File: config.mk
export PLATFORM = ihp-sg13g2
export DESIGN_NAME = fifo_mem_ctrl
export DESIGN_NICKNAME = d
export VERILOG_FILES = /design/src/rtl/fifo_mem_ctrl_pkg.sv /design/src/rtl/fifo_mem_ctrl.sv
export SDC_FILE = /design/constraint.sdc
export NUM_CORES = 1
export LEC_CHECK = 0
export BUFFER_PORTS_ARGS = -buffer_cell sg13g2_buf_1
export CORE_UTILIZATION = 35
export DETAILED_ROUTE_END_ITERATION = 16
export HOLD_SLACK_MARGIN = 0.15
export SLEW_MARGIN = 10
export SYNTH_ARGS = -nofsm -noshare
export SYNTH_HDL_FRONTEND = slang
export SYNTH_SLANG_ARGS = --single-unit
File: constraint.sdc
create_clock -name clk -period 1.8 [get_ports clk]
set_clock_uncertainty 0.05 [all_clocks]
set_input_delay 0 -clock clk [delete_from_list [all_inputs] [get_ports clk]]
set_output_delay 0 -clock clk [all_outputs]
set_load 0.03 [all_outputs]
File: src/rtl/fifo_mem_ctrl_pkg.sv
// rtl/fifo_mem_ctrl_pkg.sv - shared defaults for the FIFO memory controller
//
// Default data/address widths of the memoria instance and the default
// almost-full / almost-empty thresholds that benches drive onto the
// threshold inputs.
package fifo_mem_ctrl_pkg;

  localparam int DATA_WIDTH_DEFAULT    = 10;
  localparam int ADDRESS_WIDTH_DEFAULT = 8;
  localparam int AEMPTY_THR_DEFAULT    = 2;

  // Default almost-full threshold: two entries below depth.
  function automatic int afull_thr_default(input int address_width);
    return (1 << address_width) - 2;
  endfunction

endpackage

File: src/rtl/fifo_mem_ctrl.sv
// rtl/fifo_mem_ctrl.sv - pointer, occupancy and flag controller turning a memoria into a FIFO
//
// Ports:
//   clk, reset        : system clock, synchronous active-high reset
//   push, pop         : write / read requests (write data goes straight to memory)
//   afull_thr         : almost-full occupancy threshold (count >= thr)
//   aempty_thr        : almost-empty occupancy threshold (count <= thr)
//   wrmem_enable      : combinational write strobe, accepted push
//   rdmem_enable      : combinational read strobe, accepted pop
//   wr_addr, rd_addr  : registered memory pointers
//   count             : registered occupancy 0..depth
//   full, empty, almost_full, almost_empty : registered occupancy flags
//   data_valid        : memory read data valid, one cycle after rdmem_enable
//   overflow_err      : sticky, push seen while full
//   underflow_err     : sticky, pop seen while empty
module fifo_mem_ctrl
  import fifo_mem_ctrl_pkg::*;
#(
  parameter int data_width    = DATA_WIDTH_DEFAULT,
  parameter int address_width = ADDRESS_WIDTH_DEFAULT
) (
  input  logic                     clk,
  input  logic                     reset,
  input  logic                     push,
  input  logic                     pop,
  input  logic [address_width:0]   afull_thr,
  input  logic [address_width:0]   aempty_thr,
  output logic                     wrmem_enable,
  output logic                     rdmem_enable,
  output logic [address_width-1:0] wr_addr,
  output logic [address_width-1:0] rd_addr,
  output logic [address_width:0]   count,
  output logic                     full,
  output logic                     empty,
  output logic                     almost_full,
  output logic                     almost_empty,
  output logic                     data_valid,
  output logic                     overflow_err,
  output logic                     underflow_err
);

  // The data word only passes between requester and memory; it sizes nothing here.
  if (data_width < 1) begin : g_bad_data_width
    $error("fifo_mem_ctrl: data_width must be at least 1");
  end

  localparam logic [address_width:0] DEPTH_C = {1'b1, {address_width{1'b0}}};

  logic [address_width-1:0] wr_addr_q, wr_addr_d;
  logic [address_width-1:0] rd_addr_q, rd_addr_d;
  logic [address_width:0]   count_q, count_d;
  logic full_q, full_d;
  logic empty_q, empty_d;
  logic almost_full_q, almost_full_d;
  logic almost_empty_q, almost_empty_d;
  logic data_valid_q, data_valid_d;
  logic overflow_err_q, overflow_err_d;
  logic underflow_err_q, underflow_err_d;

  logic wr_acc;
  logic rd_acc;

  always_comb begin
    // Push is gated by full even when a pop is accepted in the same cycle,
    // so a write can never land on the slot being read.
    wr_acc = push & ~full_q & ~reset;
    rd_acc = pop & ~empty_q & ~reset;

    wr_addr_d = wr_addr_q + address_width'(wr_acc);
    rd_addr_d = rd_addr_q + address_width'(rd_acc);
    count_d   = count_q + (address_width + 1)'(wr_acc) - (address_width + 1)'(rd_acc);

    // Flags come from count_d so they line up with count after the edge.
    // thr = 0 makes almost_full true, thr >= depth makes almost_empty true.
    full_d         = (count_d == DEPTH_C);
    empty_d        = (count_d == '0);
    almost_full_d  = (count_d >= afull_thr);
    almost_empty_d = (count_d <= aempty_thr);

    data_valid_d    = rd_acc;
    overflow_err_d  = overflow_err_q | (push & full_q);
    underflow_err_d = underflow_err_q | (pop & empty_q);
  end

  always_ff @(posedge clk) begin
    if (reset) begin
      wr_addr_q       <= '0;
      rd_addr_q       <= '0;
      count_q         <= '0;
      full_q          <= 1'b0;
      empty_q         <= 1'b1;
      almost_full_q   <= 1'b0;
      almost_empty_q  <= 1'b1;
      data_valid_q    <= 1'b0;
      overflow_err_q  <= 1'b0;
      underflow_err_q <= 1'b0;
    end else begin
      wr_addr_q       <= wr_addr_d;
      rd_addr_q       <= rd_addr_d;
      count_q         <= count_d;
      full_q          <= full_d;
      empty_q         <= empty_d;
      almost_full_q   <= almost_full_d;
      almost_empty_q  <= almost_empty_d;
      data_valid_q    <= data_valid_d;
      overflow_err_q  <= overflow_err_d;
      underflow_err_q <= underflow_err_d;
    end
  end

  assign wrmem_enable  = wr_acc;
  assign rdmem_enable  = rd_acc;
  assign wr_addr       = wr_addr_q;
  assign rd_addr       = rd_addr_q;
  assign count         = count_q;
  assign full          = full_q;
  assign empty         = empty_q;
  assign almost_full   = almost_full_q;
  assign almost_empty  = almost_empty_q;
  assign data_valid    = data_valid_q;
  assign overflow_err  = overflow_err_q;
  assign underflow_err = underflow_err_q;

endmodule

==> results of run 1 <==
==> power by group through the flow <==
| stage | Sequential (mW) | Clock, mW | Combinational (mW) |
|---|---|---|---|
| finish | 1.02 | 0.352 | 0.327 |
| global route | 1.03 | 0.397 | 0.362 |
| CTS | 1.02 | 0.367 | 0.317 |
| detailed placement | 1.03 | 0 | 0.292 |
| global placement | 1.03 | 0 | 0.292 |
| floorplan | 1.06 | 0 | 0.176 |
==> worst max path at each step <==
stage	start	cells after the start	to
floorplan	count[0]	9	almost_empty
global placement	count[0]	9	almost_empty
detailed placement	count[0]	9	almost_empty
CTS	reset	10	almost_empty
global route	reset	11	almost_empty
finish	reset	12	almost_full
==> kinds of logic after synthesis <==
| group | count (synthesis) | synth area share |
|---|---|---|
| xor gates and xnor gates | 22 | 0.08714 |
| DFF | 32 | 0.4278 |
| and+or+nand+nor | 129 | 0.3183 |
| muxes | 3 | 0.01485 |
| other | 1 | 0.001980 |
| buffers and inverters | 19 | 0.04010 |
| AOI/OAI and AO/OA | 39 | 0.1098 |
==> timing repair <==
item / CTS / global route
setup endpoints to repair: 0 / 3
setup buffers: 0 / 6
hold buffers: 18 / 0
endpoints found under the hold margin: 8 / 0
gates resized for setup: 0 / 4
==> flip-flops by register name (all words and copies together) (netlist names) <==
name / flops
almost_full: 1
underflow_err: 1
full: 1
almost_empty: 1
empty: 1
overflow_err: 1
count: 9
wr_addr: 8
data_valid: 1
rd_addr: 8
==> worst reg2reg max path, stage by stage, from the launching register on <==
cell and delay, ns:
dfrbpq_1 0.24, or4_1 0.24, nor4_2 0.16, mux2_1 0.16, xnor2_1 0.10, buf_1 0.16
nor2_1 0.06, o21ai_1 0.10, nand4_1 0.14, o21ai_1 0.10
==> placed cells by master, fill, tap and decap left out, types with 6 or more instances in the layout <==
cell,synthesis,final
buf_4,3,9
and2_1,6,6
inv_1,9,9
xnor2_1,12,12
o21ai_1,12,12
dlygate4sd3_1,0,18
nor2_1,47,47
dfrbpq_1,32,32
a21oi_1,12,12
nand2_1,16,16
tiehi,1,32
nand3_1,15,15
a22oi_1,7,7
nor3_1,7,6
xor2_1,10,10
buf_1,5,79
==> layer usage <==
metal	global-route usage	vias up
Metal1	-	1112
Metal5	0	-
Metal2	0.1619	902
Metal3	0.09056	37
Metal4	0.001469	0
==> through the flow <==
step                      hold WS (ns)  total power, mW    util  setup WS [ns]  std cells
after floorplan                0.06958            1.236       -         0.1920        276
after global placement          0.1536            1.325  0.4361        0.08540        344
after detailed placement        0.1588            1.326  0.4361        0.07847        344
after CTS                       0.2053            1.708  0.4786        0.02751        371
after global routing            0.2375            1.786  0.4868       0.003300        377
final                           0.2237            1.703  0.4868         0.1098        377
==> layout make-up <==
type,count,share of cell area
Clock buffer,9,0.02684
Multi-Input combinational cell,193,0.4059
Inverter,9,0.01006
Tie cell,32,0.04771
Timing Repair Buffer,102,0.1875
Sequential cell,32,0.3220
==> metrics.csv, run 1 <==
stage;metric;value;unit
outcome;outcome;finished, final reports clean;
detailed_routing;Avg WL per Cell;21.63;um
critical_path;Cell Chain, Critical Path;dlygate4sd3_1 > buf_1 > buf_1 > inv_1 > nand3_1 > nor4_2 > mux2_1 > xnor2_1 > buf_2 > nor2_1 > nor3_1 > a21oi_1;
synthesis;Cells after Synth;245;
timing;Setup Viol. Count Final;0;
finish;# diodes;0;
die;Tap Count;0;
clock_tree;Root Driver;buf_4;
power_and_ir_drop;LEAKAGE;335.0;nW
die;die span in x;137.3;um
min_path;WHS Path Cells;6;
finish;FF/Latch Area;1568;um^2
synthesis;Cell Area, Synth;3665;um^2
synthesis;Synth Register Bits;32;
power_and_ir_drop;peak supply drop;5477;uV
die;Die Y;137.3;um
critical_path;Arr. time, crit path;1.74;ns
power_and_ir_drop;sequential cell fraction of total power;0.601;
finish;layout cell share with drive strength beyond 1;0.05836;
detailed_routing;total number of vias;2051;
clock_tree;TritonCTS buffer count;9;
die;row count;26;
critical_path;Reg-to-Reg Start;count[0];
timing;FMAX;591.6;MHz
detailed_routing;Metal4 wire length;186;um
clock_tree;CTS max path bufs;2;
critical_path;worst reg-to-reg setup slack;0.16;ns
place;gpl congestion;0.4721;
synthesis;synth unique cells;32;
critical_path;family with the most delay on the worst path;buffers and inverters;
clock_tree;CTS clk-pin slew, worst paths;0.04;ns
critical_path;Crit Reg-Reg Endpoint;almost_empty;
detailed_routing;uppermost layer routed;Metal4;
power_and_ir_drop;Power Dens Cells;349.8;nW/um^2
die;Die ar.;18860;um^2
detailed_routing;DRT Metal2 WL;4.668;mm
power_and_ir_drop;internal power;1.319;mW
synthesis;Syn. warnings;1;
detailed_routing;Routed Antenna Nets;0;
clock_tree;worst skew pair latency;0.22;ns
timing;Fin. Hold Viols;0;
place;HPWL after detailed placement;6.339;mm
timing;TNS Setup;0;ns
critical_path;CP max-delay cell;dlygate4sd3_1;
job;max-cap viol count;0;
min_path;hold endpoint;almost_empty;
detailed_routing;Metal3 WL;3.301;mm
timing;Slew HR;0.8814;
clock_tree;CTS tree;done;
synthesis;most instantiated cells after synthesis;nor2_1, dfrbpq_1, nand2_1;
critical_path;Buf/Inv on CP;5;
synthesis;Primary FF master, synth;dfrbpq_1;
finish;# fillers;631;
global_routing;first-pass GRT wire length;13.05;mm
timing;worst slew pin tran;0.2973;ns
clock_tree;total clock sinks;32;
critical_path;Crit Path Max Fanout;8;
timing;period utilization;0.9390;
min_path;Hold Startpoint;aempty_thr[0];
finish;Layout Nets;401;
critical_path;CP endpoint kind;flop;
min_path;Worst Hold Class;in -> reg;
synthesis;sequential area share after synthesis;0.4278;
synthesis;biggest area consumer among synthesized cells;dfrbpq_1;
power_and_ir_drop;Comb power frac;0.192;
critical_path;Crit path largest cell delay;0.36;ns
synthesis;top-count cell post-synth;nor2_1;
die;I/O Pins;56;
timing;final slew viol count;0;
critical_path;Worst EP required;1.85;ns
global_routing;initial antenna violation count;0;
power_and_ir_drop;clock power share;0.207;
global_routing;Congestion Overflow GR;0;
critical_path;Worst R2R Path Depth;9;
timing;max-fanout violation count;0;
critical_path;Crit path top cell by count;buf_1;
global_routing;vias in the first global route;2082;
power_and_ir_drop;sw frac;0.2254;
timing;RSZ-0062 raised after global routing;false;
clock_tree;H-tree Lvls;3;
critical_path;WS Path Type;in -> reg;
detailed_routing;1st-pass router iterations;4;
synthesis;Mean Syn Cell Area;14.96;um^2
die;core area;10000;um^2
global_routing;Overall Global Routing Usage;0.06115;
finish;multi-input logic area;1976;um^2
critical_path;critical path startpoint category;input port;
detailed_routing;drt total wl;8.156;mm
detailed_routing;DRC;0;
power_and_ir_drop;switching pwr;0.3838;mW
timing;min cycle time layout;1.690;ns
synthesis;top cells by area, synth;dfrbpq_1, nor2_1, xnor2_1, xor2_1, nand3_1;
finish;area grow syn2layout;32.82;%
place;Post-DP Area;4362;um^2
detailed_routing;vias per cell;5.440;
place;port buffer count;55;
synthesis;Yosys top cell area share;0.4278;
finish;cell area after layout;4868;um^2
detailed_routing;initial DRC count;84;
die;Starting Density;0.3665;
global_routing;largest net degree at the start of global routing;9;
No activity file was read; power rests on OpenSTA's default activity.
==> run 2: changes to the inputs <==
CORE_UTILIZATION = 54   (was 35)
PLACE_DENSITY = 0.81   (was default)
==> run 2 against run 1 <==
Net effect:
- global-route usage rose by 2.1 points
- sequential share of layout area about the same
- register-to-register slack got worse by 0.06 ns
- clock power is 3% lower
- critical endpoint is now almost_empty
- largest cell class unchanged
- highest routed layer unchanged
==> metrics.csv, run 2 (same netlist as run 1, synthesis figures left out) <==
stage;metric;value;unit
outcome;outcome;finished, final reports clean;
power_and_ir_drop;switching pwr;0.3758;mW
die;core area;6516;um^2
critical_path;WS Path Type;reg -> reg;
critical_path;Reg-to-Reg Start;full;
timing;max-fanout violation count;0;
power_and_ir_drop;LEAKAGE;130.0;nW
die;Die ar.;13780;um^2
die;row count;21;
detailed_routing;1st-pass router iterations;4;
critical_path;crit path to;almost_empty;
power_and_ir_drop;Power Dens Cells;349.0;nW/um^2
clock_tree;worst skew pair latency;0.22;ns
timing;Fin. Hold Viols;0;
clock_tree;total clock sinks;32;
place;gpl congestion;0.4711;
timing;TNS Setup;0;ns
detailed_routing;Routed Antenna Nets;0;
finish;max FFs per register;9;
detailed_routing;initial DRC count;147;
timing;FMAX;587.8;MHz
global_routing;Overall Global Routing Usage;0.08216;
clock_tree;Root Driver;buf_4;
critical_path;Arr. time, crit path;1.73;ns
finish;most frequent cells in the layout;buf_1, nor2_1, dfrbpq_1, tiehi, dlygate4sd3_1;
detailed_routing;vias per cell;5.618;
clock_tree;CTS tree;done;
finish;cell area after layout;4861;um^2
global_routing;first-pass GRT wire length;12.90;mm
clock_tree;TritonCTS buffer count;9;
critical_path;Worst R2R Path Depth;9;
finish;commonest non-fill, non-tap cell in the layout;buf_1;
timing;min cycle time layout;1.701;ns
job;max-cap viol count;0;
finish;area grow syn2layout;32.62;%
clock_tree;H-tree Lvls;3;
detailed_routing;DRC;0;
detailed_routing;drt total wl;8.174;mm
global_routing;initial antenna violation count;0;
critical_path;CP endpoint kind;flop;
timing;Slew HR;0.8778;
power_and_ir_drop;sw frac;0.2215;
power_and_ir_drop;peak supply drop;4343;uV
critical_path;Crit Reg-Reg Endpoint;almost_empty;
power_and_ir_drop;clock power share;0.202;
timing;Setup Viol. Count Final;0;
global_routing;vias in the first global route;2088;
place;port buffer count;55;
finish;Layout Nets;404;
detailed_routing;total number of vias;2135;
clock_tree;CTS max path bufs;2;
critical_path;Crit Path Max Fanout;7;
critical_path;Worst Setup SP;full;
critical_path;worst reg-to-reg setup slack;0.1;ns
place;Post-DP Area;4336;um^2
die;Starting Density;0.5625;
finish;# diodes;0;
finish;layout cell share with drive strength beyond 1;0.04737;
finish;Most flops, register;count;
timing;period utilization;0.9452;
die;Tap Count;0;
critical_path;critical path startpoint category;flop;
global_routing;Congestion Overflow GR;0;
finish;Finished Core Util;0.7460;
timing;final slew viol count;0;
power_and_ir_drop;Comb power frac;0.194;
critical_path;Worst EP required;1.83;ns
die;Die Y;117.4;um
power_and_ir_drop;internal power;1.320;mW
die;die span in x;117.4;um
min_path;Worst Hold Class;in -> reg;
power_and_ir_drop;sequential cell fraction of total power;0.605;
clock_tree;CTS clk-pin slew, worst paths;0.04;ns
place;HPWL after detailed placement;5.949;mm
global_routing;largest net degree at the start of global routing;9;
timing;worst slew pin tran;0.3065;ns
power_and_ir_drop;total power;1.696;mW
die;I/O Pins;56;
detailed_routing;Avg WL per Cell;21.51;um
-- run 2: how the worst min path moves through the flow --
stage                     slack [ns]           end  cells after the start     startpoint
after floorplan                 0.07  overflow_err                      2           push
after global placement          0.16  overflow_err                      3           push
after detailed placement        0.16  overflow_err                      3           push
after CTS                       0.15  almost_empty                      5  aempty_thr[2]
after global routing            0.20  almost_empty                      5  aempty_thr[2]
final                           0.18  almost_empty                      5  aempty_thr[2]
-- run 2: through the flow --
step / setup slack (ns) / hold slack [ns] / cells
2_1_floorplan: 0.1920 / 0.06958 / 276
3_3_place_gp: 0.1280 / 0.1575 / 341
4_1_cts: 0.02477 / 0.1520 / 367
5_1_grt: -0.003872 / 0.1956 / 380
3_5_place_dp: 0.1242 / 0.1574 / 341
6_report: 0.09860 / 0.1777 / 380
-- run 2: worst max-delay path, stage by stage (launching register included) --
cell	delay, ns
dfrbpq_1	0.22
nand2b_1	0.14
buf_1	0.19
nand3_1	0.13
a21oi_1	0.10
xnor2_1	0.28
nor2_1	0.11
nor3_1	0.13
a221oi_1	0.11
o21ai_1	0.11
-- run 2: metal layers --
layer   global-route usage  vias up  wire length, um
Metal5                   0        -                0
Metal4            0.003445        0              353
Metal3              0.1115       65             3124
Metal2              0.2298      951             4697
Metal1                   -     1119                -
-- run 2: final cells by class --
class | instances | area (um^2)
Clock buffer | 9 | 130.6
Inverter | 9 | 48.99
Timing Repair Buffer | 105 | 927.2
Tie cell | 32 | 232.2
Sequential cell | 32 | 1568
Multi-Input combinational cell | 193 | 1954
Fill cell | 297 | 1655
-- run 2: timing repair --
| item | in CTS | in global routing |
|---|---|---|
| hold endpoints to repair | 9 | 0 |
| setup endpoints to repair | 0 | 2 |
| hold buffers | 17 | 0 |
| setup buffers | 0 | 13 |
| gates resized for setup | 0 | 2 |
-- run 2: power groups by stage --
stage | Sequential [mW] | Combinational (mW) | Clock [mW]
CTS | 1.02 | 0.307 | 0.350
global route | 1.03 | 0.362 | 0.382
detailed placement | 1.03 | 0.283 | 0
global placement | 1.03 | 0.281 | 0
floorplan | 1.06 | 0.176 | 0
finish | 1.03 | 0.328 | 0.342
==> run 3: changes to the inputs <==
PLACE_DENSITY = 0.8   (was 0.81)
==> run 3 against run 2 <==
Net effect:
- critical path depth increased by 2
- combinational power barely moved
- register-to-register slack improved by 0.02 ns
- largest cell class unchanged
- largest power group unchanged
- highest routed layer unchanged
==> metrics.csv, run 3 (same netlist as run 1, synthesis figures left out) <==
stage;metric;value;unit
outcome;outcome;finished, final reports clean;
timing;final worst slack;0.08447;ns
critical_path;CP endpoint kind;flop;
power_and_ir_drop;sw frac;0.2223;
finish;final cell count without fillers;380;
power_and_ir_drop;internal power;1.318;mW
clock_tree;CTS tree;done;
finish;Most flops, register;count;
die;Starting Density;0.5625;
place;Placement Setup Slack;0.1030;ns
job;max-cap viol count;0;
global_routing;initial antenna violation count;0;
critical_path;critical path startpoint category;input port;
finish;most frequent cells in the layout;buf_1, nor2_1, tiehi;
min_path;Worst Hold Class;reg -> reg;
global_routing;Overall Global Routing Usage;0.08490;
power_and_ir_drop;Comb power frac;0.192;
timing;period utilization;0.9531;
detailed_routing;1st-pass router iterations;4;
power_and_ir_drop;clock power share;0.202;
detailed_routing;vias per cell;5.676;
timing;Fin Hold WS;0.2362;ns
critical_path;WS Path Type;in -> reg;
finish;area grow syn2layout;32.92;%
power_and_ir_drop;switching pwr;0.3768;mW
timing;TNS Setup;0;ns
finish;# diodes;0;
clock_tree;TritonCTS buffer count;9;
timing;final slew viol count;0;
timing;min cycle time layout;1.716;ns
timing;max-fanout violation count;0;
global_routing;vias in the first global route;2064;
detailed_routing;Avg WL per Cell;22.09;um
critical_path;Worst EP required;1.83;ns
power_and_ir_drop;sequential cell fraction of total power;0.606;
power_and_ir_drop;Power Dens Cells;347.9;nW/um^2
die;core area;6516;um^2
global_routing;Congestion Overflow GR;0;
clock_tree;Root Driver;buf_4;
finish;Layout Nets;404;
detailed_routing;initial DRC count;138;
place;HPWL after detailed placement;6.161;mm
place;gpl congestion;0.4594;
timing;Setup Viol. Count Final;0;
clock_tree;CTS max path bufs;2;
global_routing;first-pass GRT wire length;13.16;mm
place;Post-DP Area;4360;um^2
critical_path;Arr. time, crit path;1.75;ns
timing;worst slew pin tran;0.3784;ns
die;row count;21;
die;Die Y;117.4;um
place;port buffer count;55;
finish;max FFs per register;9;
finish;cell area after layout;4872;um^2
detailed_routing;drt total wl;8.393;mm
timing;FMAX;582.9;MHz
critical_path;family with the most delay on the worst path;buffers and inverters;
clock_tree;worst skew pair latency;0.22;ns
detailed_routing;total number of vias;2157;
power_and_ir_drop;peak supply drop;4844;uV
finish;commonest non-fill, non-tap cell in the layout;buf_1;
timing;Slew HR;0.8491;
power_and_ir_drop;LEAKAGE;127.0;nW
finish;Finished Core Util;0.7477;
detailed_routing;Routed Antenna Nets;0;
finish;layout cell share with drive strength beyond 1;0.05263;
die;Die ar.;13780;um^2
clock_tree;H-tree Lvls;3;
critical_path;Crit path largest cell delay;0.36;ns
place;DP Cell Count;344;
critical_path;Crit Path Max Fanout;6;
die;Tap Count;0;
die;die span in x;117.4;um
critical_path;CP max-delay cell;dlygate4sd3_1;
die;I/O Pins;56;
global_routing;largest net degree at the start of global routing;9;
clock_tree;CTS clk-pin slew, worst paths;0.04;ns
clock_tree;total clock sinks;32;
critical_path;Buf/Inv on CP;3;
critical_path;Cell Chain, Critical Path;dlygate4sd3_1 > buf_1 > nand2b_2 > nor4_2 > mux2_1 > xnor2_1 > buf_1 > a21oi_1 > o21ai_1 > nand4_1 > o21ai_1;
detailed_routing;DRC;0;
timing;Fin. Hold Viols;0;
power_and_ir_drop;total power;1.695;mW
[run 3: power by group through the flow]
stage | combinational [mW] | clock (mW) | sequential (mW)
2_1_floorplan | 0.176 | 0 | 1.06
3_3_place_gp | 0.279 | 0 | 1.04
3_5_place_dp | 0.283 | 0 | 1.04
4_1_cts | 0.308 | 0.349 | 1.03
5_1_grt | 0.356 | 0.375 | 1.03
6_report | 0.325 | 0.342 | 1.03
[run 3: worst reg2reg max path: cells and delay by family, from the launching register on]
family                    cells  stage delay [ns]
buffers and inverters         1             0.12
and+or+nand+nor               3             0.55
muxes                         1             0.15
xor gates and xnor gates      1             0.18
DFF                           1             0.21
AOI/OAI and AO/OA             3             0.29
[run 3: path summary, 6_finish.rpt]
kind	startpoint	endpoint	slack [ns]	cells after the start
worst max-delay path	reset	almost_empty	0.08	11
worst min-delay path	overflow_err	overflow_err	0.24	2
worst max register to register	empty	almost_empty	0.12	9
worst min register to register	overflow_err	overflow_err	0.24	2
[run 3: layout make-up]
cell class,instances,area [um^2]
clock buffers,9,130.6
fillers,312,1644
inverters,9,48.99
multi-input cells,193,1958
flip-flops and latches,32,1569
tie cells,32,232.2
repair buffers,105,932.6
[run 3: repair_timing]
action | 4_1_cts | 5_1_grt
hold buffers | 18 | 0
hold endpoints to repair | 9 | 0
endpoints found under the setup margin | 0 | 6
setup buffers | 0 | 9
resized for setup | 0 | 5
[run 3: metal layers]
| layer | vias to the layer above | GRT usage | wire length, um |
|---|---|---|---|
| Metal5 | - | 0 | 0 |
| Metal4 | 0 | 0.003100 | 565 |
| Metal3 | 95 | 0.1115 | 3178 |
| Metal2 | 943 | 0.2429 | 4649 |
| Metal1 | 1119 | - | - |
